`src/rtl/oob_device_control.sv`:
```
// Device-side SATA OOB sequencer for a GTX transceiver: COMRESET/COMINIT and
// COMWAKE handshake, ALIGN/SYNC bring-up, then periodic ALIGN insertion on a live link.
module oob_device_control #(
    parameter logic [17:0] TIMEOUT = 18'h203AD,
    parameter logic [5:0]  GAP     = 6'h3F
) (
    input  logic        clk,
    input  logic        reset,
    input  logic        rx_locked,
    input  logic        gen2,
    input  logic        cominitdet,
    input  logic        comwakedet,
    input  logic        rxelecidle,
    input  logic        rxbyteisaligned,
    input  logic [31:0] rx_datain,
    input  logic [3:0]  rx_charisk_in,
    input  logic [31:0] tx_datain,
    input  logic        tx_charisk_in,
    output logic        txcominit,
    output logic        txcomwake,
    output logic        txelecidle_out,
    output logic [31:0] tx_dataout,
    output logic        tx_charisk_out,
    output logic [31:0] rx_dataout,
    output logic [3:0]  rx_charisk_out,
    output logic        linkup,
    output logic        align_en_out,
    output logic [3:0]  state_out
);

    localparam logic [31:0] ALIGN_P = 32'h7B4A4ABC;
    localparam logic [31:0] SYNC_P  = 32'hB5B5957C;
    localparam logic [31:0] D102_P  = 32'h4A4A4A4A;

    typedef enum logic [3:0] {
        WAIT_COMRESET = 4'd0,
        COMRESET_GAP  = 4'd1,
        SEND_COMINIT  = 4'd2,
        WAIT_COMWAKE  = 4'd3,
        SEND_COMWAKE  = 4'd4,
        COMWAKE_GAP   = 4'd5,
        SEND_ALIGN    = 4'd6,
        SEND_SYNC     = 4'd7,
        LINK_READY    = 4'd8
    } state_e;

    state_e      state_q, state_d;
    logic [17:0] count_q, count_d;
    logic [1:0]  run_q, run_d;
    logic [7:0]  acnt_q, acnt_d;

    logic        cominit_q, comwake_q, elecidle_q, aligned_q;
    logic [31:0] rx_data_q;
    logic [3:0]  rx_k_q;

    logic        txcominit_q, txcomwake_q, txelecidle_q, linkup_q, align_en_q;
    logic [31:0] tx_data_q;
    logic        tx_k_q;

    logic        align_det, is_align, force_init, count_en;
    logic [17:0] cominit_len, comwake_len, gap_ext;

    assign is_align    = (rx_data_q == ALIGN_P);
    assign align_det   = is_align && aligned_q;
    assign force_init  = rx_locked && cominit_q && (state_q != WAIT_COMRESET);
    assign cominit_len = gen2 ? 18'hA2 : 18'h51;
    assign comwake_len = gen2 ? 18'h9B : 18'h4E;
    assign gap_ext     = {12'd0, GAP};

    always_comb begin
        state_d  = state_q;
        run_d    = run_q;
        count_en = 1'b0;
        if (!rx_locked) begin
            state_d = WAIT_COMRESET;
        end else if (force_init) begin
            state_d = COMRESET_GAP;
        end else begin
            unique case (state_q)
                WAIT_COMRESET: if (cominit_q) state_d = COMRESET_GAP;
                COMRESET_GAP: begin
                    // Quiet period only advances while the line is actually idle.
                    count_en = elecidle_q;
                    if (elecidle_q && count_q == gap_ext) state_d = SEND_COMINIT;
                end
                SEND_COMINIT: begin
                    count_en = 1'b1;
                    if (count_q == cominit_len) state_d = WAIT_COMWAKE;
                end
                WAIT_COMWAKE: begin
                    count_en = 1'b1;
                    if (comwake_q)                state_d = SEND_COMWAKE;
                    else if (count_q == TIMEOUT)  state_d = SEND_COMINIT;
                end
                SEND_COMWAKE: begin
                    count_en = 1'b1;
                    if (count_q == comwake_len) state_d = COMWAKE_GAP;
                end
                COMWAKE_GAP: begin
                    count_en = 1'b1;
                    if (count_q == gap_ext) state_d = SEND_ALIGN;
                end
                SEND_ALIGN: begin
                    count_en = 1'b1;
                    if (align_det)                state_d = SEND_SYNC;
                    else if (count_q == TIMEOUT)  state_d = WAIT_COMRESET;
                end
                SEND_SYNC: begin
                    // Need three back-to-back non-ALIGN dwords on an active line.
                    if (is_align || elecidle_q) run_d = 2'd0;
                    else if (run_q == 2'd2)     state_d = LINK_READY;
                    else                        run_d = run_q + 2'd1;
                end
                LINK_READY: ;
                default: state_d = WAIT_COMRESET;
            endcase
        end

        if (state_d != state_q || force_init) begin
            count_d = 18'd0;
            run_d   = 2'd0;
        end else if (count_en) begin
            count_d = count_q + 18'd1;
        end else begin
            count_d = count_q;
        end

        acnt_d = (state_q == LINK_READY && state_d == LINK_READY) ? acnt_q + 8'd1 : 8'd0;
    end

    always_ff @(posedge clk or negedge reset) begin
        if (!reset) begin
            state_q      <= WAIT_COMRESET;
            count_q      <= '0;
            run_q        <= '0;
            acnt_q       <= '0;
            cominit_q    <= 1'b0;
            comwake_q    <= 1'b0;
            elecidle_q   <= 1'b0;
            aligned_q    <= 1'b0;
            rx_data_q    <= '0;
            rx_k_q       <= '0;
            txcominit_q  <= 1'b0;
            txcomwake_q  <= 1'b0;
            txelecidle_q <= 1'b1;
            linkup_q     <= 1'b0;
            align_en_q   <= 1'b0;
            tx_data_q    <= '0;
            tx_k_q       <= 1'b0;
        end else begin
            state_q      <= state_d;
            count_q      <= count_d;
            run_q        <= run_d;
            acnt_q       <= acnt_d;
            cominit_q    <= cominitdet;
            comwake_q    <= comwakedet;
            elecidle_q   <= rxelecidle;
            aligned_q    <= rxbyteisaligned;
            rx_data_q    <= rx_datain;
            rx_k_q       <= rx_charisk_in;
            txcominit_q  <= (state_d == SEND_COMINIT);
            txcomwake_q  <= (state_d == SEND_COMWAKE);
            txelecidle_q <= !(state_d inside {SEND_ALIGN, SEND_SYNC, LINK_READY});
            linkup_q     <= (state_d == LINK_READY) && !rxelecidle;
            align_en_q   <= (state_d == LINK_READY) && (acnt_d < 8'd2);
            // TX word follows the state and link data of the cycle just ending.
            unique case (state_q)
                SEND_ALIGN: begin tx_data_q <= ALIGN_P; tx_k_q <= 1'b1; end
                SEND_SYNC:  begin tx_data_q <= SYNC_P;  tx_k_q <= 1'b1; end
                LINK_READY: begin
                    tx_data_q <= align_en_q ? ALIGN_P : tx_datain;
                    tx_k_q    <= align_en_q ? 1'b1    : tx_charisk_in;
                end
                default:    begin tx_data_q <= D102_P;  tx_k_q <= 1'b0; end
            endcase
        end
    end

    logic rx_pass;
    assign rx_pass = (state_q == LINK_READY) && !elecidle_q;

    assign rx_dataout     = (rx_pass || state_q == SEND_ALIGN || state_q == SEND_SYNC) ? rx_data_q : '0;
    assign rx_charisk_out = rx_pass ? rx_k_q : '0;
    assign txcominit      = txcominit_q;
    assign txcomwake      = txcomwake_q;
    assign txelecidle_out = txelecidle_q;
    assign linkup         = linkup_q;
    assign align_en_out   = align_en_q;
    assign tx_dataout     = tx_data_q;
    assign tx_charisk_out = tx_k_q;
    assign state_out      = state_q;

endmodule

```
`config.mk`:
```
export PLATFORM = asap7
export DESIGN_NAME = oob_device_control
export DESIGN_NICKNAME = d
export VERILOG_FILES = /design/src/rtl/oob_device_control.sv
export SDC_FILE = /design/constraint.sdc
export NUM_CORES = 1
export LEC_CHECK = 0
export BUFFER_PORTS_ARGS = -buffer_cell BUFx2_ASAP7_75t_R
export CORE_ASPECT_RATIO = 0.9
export CORE_MARGIN = 0.75
export CORE_UTILIZATION = 35
export CORNER = BC
export CTS_CLUSTER_DIAMETER = 25
export DETAILED_ROUTE_END_ITERATION = 8
export GPL_TIMING_DRIVEN = 0
export SYNTH_ARGS = -nofsm -noshare
export SYNTH_HDL_FRONTEND = slang
export SYNTH_SLANG_ARGS = --single-unit
```
`constraint.sdc`:
```
# times in ps, capacitances in fF
create_clock -name clk -period 660 [get_ports clk]
set_input_delay 99 -clock clk [delete_from_list [all_inputs] [get_ports clk]]
set_output_delay 99 -clock clk [all_outputs]
set_load 0.5 [all_outputs]
```
-- Word-level counts from Yosys, hierarchy flattened
Cells that the tools add are included.
- $add $sub $neg: 3
- $mul: 0
- divide/modulo/power cells: 0
- $lt $le $gt $ge: 1
- eq/ne operators: 22
- shift-type cells: 0
- mux-type cells: 34
- bitwise gates (word level): 0
- reductions and logical operators: 24
- operators with widths (kind ; number):
    $pmux W32 S3 ; 1
    $mux W32 ; 2
    $mux W4 ; 14
    $eq A18 B8 Y1 ; 2
    $mux W18 ; 2
    $pmux W4 S9 ; 1
    $eq A32 B31 Y1 const B ; 1
    $eq A4 B3 Y1 const B ; 7
    $mux W8 ; 3
    $add A18 B1 Y18 const B ; 1
    $eq A18 B18 Y1 const B ; 1
    $eq A18 B6 Y1 const B ; 1
    $eq A4 B2 Y1 const B ; 3
    $mux W2 ; 6
    $add A8 B1 Y8 const B ; 1
    $eq A4 B4 Y1 const B ; 2
    $logic_and A1 B1 Y1 ; 8
    $lt A8 B2 Y1 const B ; 1
    $reduce_bool A2 Y1 ; 3
    $reduce_or A5 Y1 ; 1
    $eq A4 B1 Y1 const B ; 1
    $logic_not A4 Y1 ; 1
    $logic_or A1 B1 Y1 ; 4
    $ne A4 B4 Y1 ; 1
    11 further kinds ; 16
- bits in registers: 110
- latch bits: 0
- bits in writable memories: 0
- ROM bits: 0
- output and inout port bits: 78
- logic and storage cells: 101
- memories: 0

-- Longest topological paths before layout
Gate-level depths: netlist of run 1.
- depth after elaboration: 11
- mapped depth: 11
- gate-level depth less buffers: 9

-- Least setup slack after synthesis of run 1
No wires, ideal clock.
- kind: input -> register
- from: input port rx_locked
- to: register count_q[17]
- library setup time: 14.5 ps
- arrival time: 339.4 ps
- data required time: 645.5 ps
- slack: 306.1 ps
- stages: 9
- buffers on the path: 1
- cells stage by stage: BUFx2 -> INVx1 -> OR4x2 -> OR5x1 -> OR2x2 -> OR5x1 -> OR4x1 -> XOR2x2 -> AND2x4
- word-level cells in the longest chain between the ends: 7
- ends and longest elaborated chain (item ; RTL line ; source):
    start, declared ; 9 ; input logic rx_locked,
    $logic_and A1 B1 Y1 (2 in a row) ; 65 ; assign force_init = rx_locked && cominit_q && (state_q != WAIT_COMRESET);
    $mux W4 ; 76 ; end else if (force_init) begin
    $mux W4 ; 74 ; if (!rx_locked) begin
    $ne A4 B4 Y1 ; 119 ; if (state_d != state_q || force_init) begin
    $logic_or A1 B1 Y1 ; 119 ;
    $mux W18 or $reduce_bool A2 Y1 (tied branches) ; n/a ;
    end signal, assigned ; 152 ; count_q <= count_d;
    end, declared ; 48 ; logic [17:0] count_q, count_d;
Parallel ways exist; a longest one is shown, timed or not.
A chain may end at the register's enable or synchronous reset.

-- Worst setup path in the final report of run 1
- from: register state_q[2] (netlist: state_out[2])
- to: output port rx_dataout[25]
- word-level cells in the longest chain between the ends: 5
- ends and longest elaborated chain (item ; RTL line ; source):
    start, declared ; 47 ; state_e state_q, state_d;
    start signal, assigned ; 151 ; state_q <= state_d;
    $eq A4 B4 Y1 ; 180 ; assign rx_pass = (state_q == LINK_READY) && !elecidle_q;
    $logic_and A1 B1 Y1 ; 180 ;
    $logic_or A1 B1 Y1 ; 182 ; assign rx_dataout = (rx_pass || state_q == SEND_ALIGN || state_q == SEND_SYNC) ? rx_data_q : '0;
    $logic_or A1 B1 Y1 (*) ; 182 ;
    $mux W32 (*) ; 182 ;
    end, declared ; 24 ; output logic [31:0] rx_dataout,
Mark *: on every way between the ends. The rest lies on a longest branch, timed or not.

==> results of run 1 <==
[how the worst max path moves through the flow]
| stage | endpoint |
|---|---|
| 3_3_place_gp | count_q[17]$_DFFE_PN0P_ |
| 2_1_floorplan | count_q[17]$_DFFE_PN0P_ |
| 3_5_place_dp | count_q[17]$_DFFE_PN0P_ |
| 5_1_grt | rx_dataout[16] |
| 4_1_cts | rx_dataout[25] |
| 6_report | rx_dataout[25] |
[synth_stat cells (2+ instances only)]
cell / number / area (um2)
OR2x2: 10 / 0.8748
OA211x2: 6 / 0.6998
OR5x1: 11 / 1.283
AOI21x1: 2 / 0.2333
AND5x1: 3 / 0.3499
AND2x2: 23 / 2.012
AO221x1: 2 / 0.2916
AO21x1: 16 / 1.400
AND3x1: 30 / 2.624
OR4x1: 16 / 1.633
BUFx6f: 2 / 0.2916
INVx2: 2 / 0.1166
DFFASRHQNx1: 110 / 41.70
AND4x1: 7 / 0.7144
XNOR2x2: 3 / 0.4811
BUFx2: 16 / 1.166
NOR2x1: 48 / 4.199
AOI211x1: 3 / 0.5249
INVx1: 70 / 3.062
OR3x1: 22 / 1.925
NAND2x1: 31 / 2.712
OAI21x1: 5 / 0.5832
XOR2x2: 10 / 1.604
OA21x2: 20 / 2.041
[cells by family after synthesis]
kind of cell	count (synthesis)	share of synthesized area, %
and+or+nand+nor	205	25.42
AOI/OAI and AO/OA	60	9.151
DFF	110	56.05
adders and majority gates	1	0.1764
other	1	0.05879
xor gates and xnor gates	13	2.802
buffers and inverters	91	6.349
[per-layer routing]
metal | global-route usage [%] | share of wire, % | vias up
M1 | - | - | 2019
M6 | 0 | 0 | 2
M3 | 14.62 | 48 | 315
M7 | 0 | 0 | -
M4 | 2.816 | 9.1 | 111
M5 | 2.536 | 6.3 | 2
M2 | 16.45 | 37 | 2913
[metrics by stage]
step | util [%] | instances | cell area [um2] | worst slack (ps)
2_1_floorplan | - | 590 | 79.17 | 306.1
3_3_place_gp | 44.18 | 845 | 93.30 | 291.6
3_5_place_dp | 44.34 | 846 | 93.63 | 291.7
4_1_cts | 45.37 | 862 | 95.81 | 252.1
5_1_grt | 45.37 | 862 | 95.81 | 241.0
6_report | 45.37 | 862 | 95.81 | 253.0
[critical path: stages, from the launching register on]
cell         delay [ps]
DFFASRHQNx1          61
BUFx2                32
AND3x1               22
AND2x2               24
NAND2x1              25
AND2x2               28
BUFx2                31
NOR2x1               13
BUFx2                15
[sequential cells by signal, summed over array words and instances, names as in the netlist]
name and flops:
acnt_q 8, align_en_out 1, aligned_q 1, cominit_q 1, comwake_q 1, count_q 18
elecidle_q 1, linkup 1, run_q 2, rx_data_q 32, rx_k_q 4, state_out 4
tx_charisk_out 1, tx_dataout 32, txcominit 1, txcomwake 1, txelecidle_out 1
[report_power, final]
| part | switching (W) | total (W) | internal (W) |
|---|---|---|---|
| registers | 0.00000455 | 0.000176 | 0.000172 |
| logic | 0.0000232 | 0.0000384 | 0.0000151 |
| clock network | 0.0000932 | 0.000142 | 0.0000491 |
[cell type report]
type                            count  share of cell area (%)
Sequential cell                   110                   43.52
Tie cell                          110                   5.022
Timing Repair Buffer              154                   11.99
Buffer                             19                   1.613
Inverter                           72                   3.318
Clock buffer                       10                   1.141
Clock inverter                      6                   1.126
Tap cell                          102                   3.105
Multi-Input combinational cell    279                   29.16
==> results.json, run 1 <==
{
  "post_drt_wl_per_cell_um": 1.814,
  "max_cap_viol_count": 0,
  "arrival_ps": 308,
  "seq_area_um2": 41.70,
  "power.total_w": 0.0003571,
  "cts.sinks": 110,
  "rr_worst_depth": 8,
  "clock_skew_ps": 5.235,
  "slew_viol_final": 0,
  "r2r_slack_ps": 329,
  "critPathMaxFanout": 10,
  "routed_wl_um": 1564,
  "startpoint": "state_out[2]$_DFF_PN0_",
  "grt_pass1_wl_um": 2461,
  "power.density_mw_per_mm2": 3728,
  "syn-instance-count": 481,
  "rows": 51,
  "fin_setup_tns_ps": 0,
  "die_h_um": 15.33,
  "via_per_inst": 6.220,
  "portBuffers": 153,
  "synthDistinctLibCells": 37,
  "fill_cells": 1089,
  "grt_overflow_total": 0,
  "remaining_drc_errors": 0,
  "hold_viol": 0,
  "io_pins": 155,
  "min_to": "rx_data_q[31]$_DFF_PN0_",
  "post-cts-setup-buffers": 0,
  "initial_core_util_pct": 35.23,
  "syn_to_final_growth_pct": 28.77,
  "yosysSeqAreaShare_pct": 56.05,
  "setup_violations": 0,
  "syn_avg_cell_area_um2": 0.1547,
  "synth_ff_type": "DFFASRHQNx1",
  "cts_tree": "built",
  "clkLatencyLatePin_ps": 52,
  "fin_crit_sh_pct": 61.67,
  "holdCritStartpoint": "rx_datain[31]",
  "synthesis.area_um2": 74.40,
  "hold_ws_ps": 42.84,
  "core_area_um2": 211.2,
  "max_freq_mhz": 2457,
  "clock_path_buffers": 2,
  "fin_crit_ps": 407.1,
  "dr_wl_m3_um": 747,
  "root_buffer": "BUFx4",
  "synth_warnings": 1,
  "crit_required_ps": 561,
  "ys_ff_latch": 110,
  "rr_endpoint": "count_q[17]$_DFFE_PN0P_",
  "grt_max_degree": 61,
  "cts_htree_levels": 3,
  "dp_hpwl_um": 1215,
  "nets": 832,
  "layout_common_cells": "168 x BUFx2, 110 x DFFASRHQNx1, 110 x TIEHIx1",
  "drive_gt1_share_pct": 35.39,
  "worstMarginPinSlew_ps": 120.8,
  "multi_input_area_um2": 27.94,
  "slew_headroom_pct": 62.24,
  "async_reset_ff_share_pct": 100.0,
  "status": "finished, final reports clean",
  "m2_length_um": 576,
  "hp-class": "primary input to flip-flop",
  "drt_iter0_drc": 65,
  "r2r-start": "state_out[2]$_DFF_PN0_",
  "drtPass1Iterations": 2,
  "peakVddDrop_mv": 1.489,
  "cts.clk_slew.worst_paths_ps": 26,
  "die_w_um": 16.87,
  "rsz0062_at_grt": "false",
  "cts_hold_buf": 0,
  "vias": 5362,
  "final_common_cell": "BUFx2",
  "drtAntennaViolNets": 0,
  "numCtsBuffers": 9,
  "leakage_nw": 46.85,
  "end_kind": "primary output",
  "startpoint_type": "flip-flop",
  "min_path_cells": 1,
  "ctsResizeCount": 0,
  "track_usage_pct": 7.406,
  "diodes": 0,
  "grt_pass1_vias": 5084,
  "gp_congestion": 0.5794,
  "critical_path_class": "flip-flop to primary output",
  "dieArea_um2": 258.6,
  "dr_wl_m4_um": 142
}
No activity file was read; power rests on OpenSTA's default activity.
==> run 2: changes to the inputs <==
Settings changed: ABC_AREA from default to 1.
Clock period 660 ps to 340 ps, I/O delays scaled along.
==> run 2 against run 1 <==
Compared with the run above:
- critical path depth rose by 1
- core utilization rose by 0.39 points
- first-iteration DRC count rose by 97%
- clock-buffer cell count decreased by 1
- wire length is 9.5% higher
- hold slack worse by 38 ps
- critical endpoint is now rx_dataout[2]
- register-to-register slack got worse by 270 ps
- clock power rose by 110%
- final cell count increased by 18%
- sequential cell count did not move
==> results.json, run 2 <==
{
  "cpPeakStageDelay_ps": 42,
  "synth_top_cell_area_share_pct": 47.80,
  "cp_top_family": "simple AND/OR/NAND/NOR gates",
  "grt_overflow_total": 0,
  "worstMarginPinSlew_ps": 170.6,
  "die_w_um": 18.14,
  "max_cap_viol_count": 0,
  "path_cells": "BUFx3 > NAND2x1 > NOR2x1 > AND2x4 > NAND2x2 > AND2x2 > BUFx3 > NOR2x1 > BUFx2",
  "rows": 55,
  "synthDistinctLibCells": 34,
  "cts.clk_slew.worst_paths_ps": 30,
  "placed_area_um2": 106.8,
  "leakage_nw": 56.09,
  "core_area_um2": 247.0,
  "clkLatencyLatePin_ps": 54,
  "fin_crit_sh_pct": 93.78,
  "clkPwrFrac_pct": 39.0,
  "dr_wl_m3_um": 758,
  "p_switching_w": 0.0002842,
  "dieArea_um2": 298.9,
  "design_area_um2": 113.0,
  "clock_skew_ps": 5.227,
  "hold_viol": 0,
  "ys_ff_latch": 110,
  "via_per_inst": 5.729,
  "layout_common_cells": "203 x BUFx2, 110 x DFFASRHQNx1, 110 x TIEHIx1",
  "setup_violations": 0,
  "nets": 976,
  "arrival_ps": 268,
  "synth_top_cells_by_area": "DFFASRHQNx1 48%, NOR2x1 9.8%, NOR3x2 6.7%, NAND2x1 5.9%, INVx1 5.4%",
  "dp_hpwl_um": 1348,
  "fin_ws_ps": 21.14,
  "swShare_pct": 37.70,
  "gp_congestion": 0.5579,
  "cp_num_buf_inv": 3,
  "cts.sinks": 110,
  "die_h_um": 16.48,
  "cts_htree_levels": 3,
  "rsz0062_at_grt": "false",
  "post_drt_wl_per_cell_um": 1.689,
  "peakVddDrop_mv": 3.450,
  "fin_setup_tns_ps": 0,
  "diodes": 0,
  "routed_wl_um": 1713,
  "dpl.cell_count": 950,
  "syn_to_final_growth_pct": 29.57,
  "m2_length_um": 715,
  "fin_crit_ps": 318.9,
  "vias": 5809,
  "synth_warnings": 1,
  "dr_wl_m4_um": 169,
  "yosysSeqAreaShare_pct": 47.80,
  "finish.utilization_pct": 45.76,
  "numCtsBuffers": 9,
  "power.density_mw_per_mm2": 6669,
  "slew_headroom_pct": 46.68,
  "crit_required_ps": 289,
  "end_kind": "primary output",
  "rr_worst_depth": 12,
  "grt_pass1_vias": 5458,
  "yosysMostFrequentCell": "DFFASRHQNx1",
  "drtAntennaViolNets": 0,
  "power_frac_comb_pct": 15.3,
  "startpoint_type": "flip-flop",
  "clock_path_buffers": 2,
  "syn-instance-count": 576,
  "fill_cells": 1310,
  "grt_max_degree": 60,
  "synth_top_area_cell": "DFFASRHQNx1",
  "synth.top_cells.by_count": "110 x DFFASRHQNx1, 107 x INVx1, 98 x NOR2x1, 59 x NAND2x1, 24 x AO21x1",
  "min_path_cells": 2,
  "place_ws_ps": 55.34,
  "io_pins": 155,
  "grt_pass1_wl_um": 2700,
  "instances_no_fill": 1014,
  "drt_iter0_drc": 128,
  "drtPass1Iterations": 3,
  "synthesis.area_um2": 87.23,
  "final_common_cell": "BUFx2",
  "remaining_drc_errors": 0,
  "hp-class": "primary input to flip-flop",
  "portBuffers": 154,
  "critical_path_class": "flip-flop to primary output",
  "max_freq_mhz": 3136,
  "synth_ff_type": "DFFASRHQNx1",
  "cts_tree": "built",
  "slew_viol_final": 0,
  "syn_avg_cell_area_um2": 0.1514,
  "root_buffer": "BUFx4",
  "crit_slowest_cell": "DFFASRHQNx1",
  "async_reset_ff_share_pct": 100.0,
  "initial_core_util_pct": 35.32,
  "drive_gt1_share_pct": 36.95,
  "status": "finished, final reports clean",
  "critPathMaxFanout": 10,
  "track_usage_pct": 7.174,
  "seq_power_share_pct": 45.7,
  "path_depth": 9,
  "intPower_w": 0.0004695
}
## run 2: cell count changes in the layout (fill, tap and decap cells not counted), moves of 8 or more
cell,previous run,this run
INVx1,70,107
NOR2x1,48,98
OR4x1,16,5
OR3x1,22,2
AND3x1,30,15
NAND2x2,0,8
OR5x1,11,1
AO21x1,16,24
BUFx2,168,203
AOI21x1,2,10
NOR3x2,0,20
NAND2x1,31,58
OR2x2,10,0
## run 2: kinds of logic (layout without fill, tap and decap cells)
group	Yosys count	after routing	synth area share (%)
buffers and inverters	125	344	8.023
other	1	110	0.05014
DFF	110	110	47.80
AOI/OAI and AO/OA	68	68	8.073
xor gates and xnor gates	19	19	3.493
and+or+nand+nor	253	253	32.56
## run 2: through the flow
step | hold slack [ps] | total power, W
final | 4.842 | 0.0007538
after global routing | 0.3102 | 0.0007804
after CTS | 3.490 | 0.0007576
after detailed placement | 49.42 | 0.0004583
after global placement | 49.37 | 0.0004575
after floorplan | 25.21 | 0.0004203
## run 2: worst paths after layout
check | startpoint | to | slack (ps)
max | state_out[1]$_DFF_PN0_ | rx_dataout[2] | 21
min | rx_datain[6] | rx_data_q[6]$_DFF_PN0_ | 5
max reg2reg | state_out[2]$_DFF_PN0_ | count_q[11]$_DFFE_PN0P_ | 56
min reg2reg | acnt_q[0]$_DFF_PN0_ | acnt_q[0]$_DFF_PN0_ | 51
max in group asynchronous | reset | tx_dataout[31]$_DFF_PN0_ | 249
min in group asynchronous | reset | count_q[5]$_DFFE_PN0P_ | 5
## run 2: layer usage
layer | GRT usage, % | vias up | share of wire [%]
M5 | 2.105 | 0 | 4.0
M4 | 2.706 | 92 | 9.9
M3 | 13.03 | 312 | 44
M6 | 0 | 0 | 0
M7 | 0 | - | 0
M2 | 17.66 | 3137 | 42
M1 | - | 2268 | -
## run 2: area by class of cell
class	instances	area, um2	area share, %
clock inverters	7	1.662	1.471
well taps	110	3.208	2.838
clock buffers	9	0.9185	0.8127
flip-flops and latches	110	41.70	36.89
multi-input cells	340	38.61	34.16
repair buffers	203	15.08	13.34
inverters	111	4.986	4.412
plain buffers	14	2.056	1.819
tie cells	110	4.811	4.257
## run 2: repair_timing
item	in CTS	in global routing
hold buffers	40	7
resized for setup	3	2
hold endpoints to repair	40	7
setup endpoints to repair	30	30
setup buffers	1	0
pin swaps	0	0
## run 2: worst register-to-register path: stages, from the launching register on
cell and delay, ps:
DFFASRHQNx1 58, BUFx3 23, NAND2x1 13, NOR2x1 18, AOI21x1 14, AOI21x1 25, NAND2x2 25, NOR2x2 12
NAND2x1 18, NOR2x2 14, NAND2x1 16, XOR2x2 26, NOR3x2 10
## run 2: power by group through the flow
stage / Sequential [W] / Combinational, W / Clock [W]
2_1_floorplan: 0.000354 / 0.0000666 / 0
3_3_place_gp: 0.000356 / 0.000101 / 0
3_5_place_dp: 0.000355 / 0.000103 / 0
4_1_cts: 0.000345 / 0.000114 / 0.000299
5_1_grt: 0.000346 / 0.000122 / 0.000313
6_report: 0.000345 / 0.000115 / 0.000294
==> run 3: changes to the inputs <==
Settings changed: CTS_BUF_LIST from default to BUFx16f_ASAP7_75t_R.
==> run 3 against run 2 <==
Compared with the run above:
- via count down 4.2%
- design area is 1.4% lower
- setup slack got worse by 1.3 ps
- register-to-register slack worse by 2 ps
- highest routed layer unchanged
==> results.json, run 3 (synthesis results as in run 2) <==
{
  "p_switching_w": 0.0003068,
  "arrival_ps": 269,
  "dp_hpwl_um": 1348,
  "grtUsagem2_pct": 17.53,
  "crit_slowest_cell": "DFFASRHQNx1",
  "m4_usage_pct": 2.361,
  "core_area_um2": 247.0,
  "drtAntennaViolNets": 0,
  "cts_tree": "built",
  "seq_power_share_pct": 36.8,
  "routed_wl_um": 1687,
  "clkLatencyLatePin_ps": 45,
  "max_cap_viol_count": 0,
  "place_ws_ps": 55.34,
  "busiest_layer": "M2",
  "rr_endpoint": "count_q[11]$_DFFE_PN0P_",
  "portBuffers": 154,
  "grt_max_degree": 60,
  "syn_to_final_growth_pct": 27.78,
  "numCtsBuffers": 9,
  "gp_congestion": 0.5579,
  "worstMarginPinSlew_ps": 169.0,
  "root_buffer": "BUFx16f",
  "nets": 929,
  "layout_common_cells": "159 x BUFx2, 110 x DFFASRHQNx1, 110 x TIEHIx1",
  "power.total_w": 0.0009443,
  "startpoint_type": "flip-flop",
  "cts_htree_levels": 3,
  "power.density_mw_per_mm2": 8472,
  "fin_ws_ps": 19.85,
  "slew_headroom_pct": 47.19,
  "dieArea_um2": 298.9,
  "die_w_um": 18.14,
  "cts.sinks": 110,
  "drtPass1Iterations": 3,
  "drive_gt1_share_pct": 33.49,
  "io_pins": 155,
  "initial_core_util_pct": 35.32,
  "grt_pass1_wl_um": 2651,
  "cpPeakStageDelay_ps": 42,
  "leakage_nw": 56.05,
  "cts.clk_slew.worst_paths_ps": 14,
  "end_kind": "primary output",
  "clkPwrFrac_pct": 52.3,
  "grt_overflow_total": 0,
  "clock_skew_ps": 8.757,
  "die_h_um": 16.48,
  "intPower_w": 0.0006375,
  "crit_required_ps": 289,
  "rr_worst_depth": 12,
  "clock_path_buffers": 2,
  "rsz0062_at_grt": "false",
  "vias": 5566,
  "r2r-start": "state_out[2]$_DFF_PN0_",
  "critPathMaxFanout": 10,
  "final_common_cell": "BUFx2",
  "hold_ws_ps": 4.108,
  "grt_pass1_vias": 5247,
  "status": "finished, final reports clean",
  "path_cells": "BUFx6f > NAND2x1 > NOR2x1 > AND2x2 > NAND2x2 > AND2x2 > BUFx2 > NOR2x1 > BUFx2",
  "fin_crit_ps": 320.1,
  "holdCritStartpoint": "comwakedet",
  "min_path_cells": 1,
  "remaining_drc_errors": 0,
  "track_usage_pct": 7.104,
  "swShare_pct": 32.49,
  "diodes": 0,
  "hold_viol": 0,
  "grt_util_m3_pct": 12.70,
  "power_frac_comb_pct": 10.9,
  "rows": 55,
  "slew_viol_final": 0,
  "setup_violations": 0,
  "via_per_inst": 5.756,
  "max_freq_mhz": 3124,
  "critical_path_class": "flip-flop to primary output",
  "post_drt_wl_per_cell_um": 1.745,
  "hp-class": "primary input to flip-flop",
  "cts_hold_buf": 0,
  "min_to": "comwake_q$_DFF_PN0_",
  "cp_num_buf_inv": 3,
  "fin_crit_sh_pct": 94.16,
  "cp_top_family": "simple AND/OR/NAND/NOR gates",
  "r2r_slack_ps": 54,
  "drt_iter0_drc": 124,
  "peakVddDrop_mv": 4.301,
  "fin_setup_tns_ps": 0
}
[run 3: stage by stage]
stage          util (%)  instances  instance area, um2
2_1_floorplan         -        685               92.00
3_3_place_gp      43.09        949               106.4
3_5_place_dp      43.23        950               106.8
4_1_cts           45.07        966               111.3
5_1_grt           45.13        967               111.5
6_report          45.13        967               111.5
[run 3: layout make-up]
type / instances / area [um2]
fillers: 1307 / 135.5
flip-flops and latches: 110 / 41.70
multi-input cells: 340 / 38.55
repair buffers: 156 / 11.65
inverters: 111 / 4.986
tie cells: 110 / 4.811
well taps: 110 / 3.208
clock buffers: 9 / 2.887
plain buffers: 14 / 2.012
clock inverters: 7 / 1.662
[run 3: routing by layer]
| layer | share of wire (%) | wire (um) |
|---|---|---|
| M7 | 0 | 0 |
| M6 | 0 | 0 |
| M5 | 4.9 | 82 |
| M4 | 9.3 | 157 |
| M3 | 44 | 738 |
| M2 | 42 | 709 |
[run 3: how the worst max path moves through the flow]
stage	slack, ps	cells after the start	startpoint	to
after floorplan	84	11	state_out[2]$_DFF_PN0_	count_q[11]$_DFFE_PN0P_
after global placement	55	8	state_out[2]$_DFF_PN0_	rx_dataout[30]
after detailed placement	55	8	state_out[2]$_DFF_PN0_	rx_dataout[30]
after CTS	10	8	state_out[2]$_DFF_PN0_	rx_dataout[30]
after global routing	5	9	state_out[1]$_DFF_PN0_	rx_dataout[30]
final	20	9	state_out[0]$_DFF_PN0_	rx_dataout[2]
[run 3: timing repair]
| item | 4_1_cts | 5_1_grt |
|---|---|---|
| setup buffers | 0 | 1 |
| resized for setup | 0 | 1 |
| setup endpoints to repair | 0 | 19 |
[run 3: power by group through the flow]
stage,registers (W),logic (W),clock network (W)
5_1_grt,0.000348,0.000109,0.000516
3_3_place_gp,0.000356,0.000101,0
6_report,0.000347,0.000103,0.000494
4_1_cts,0.000348,0.000103,0.000501
2_1_floorplan,0.000354,0.0000666,0
3_5_place_dp,0.000355,0.000103,0
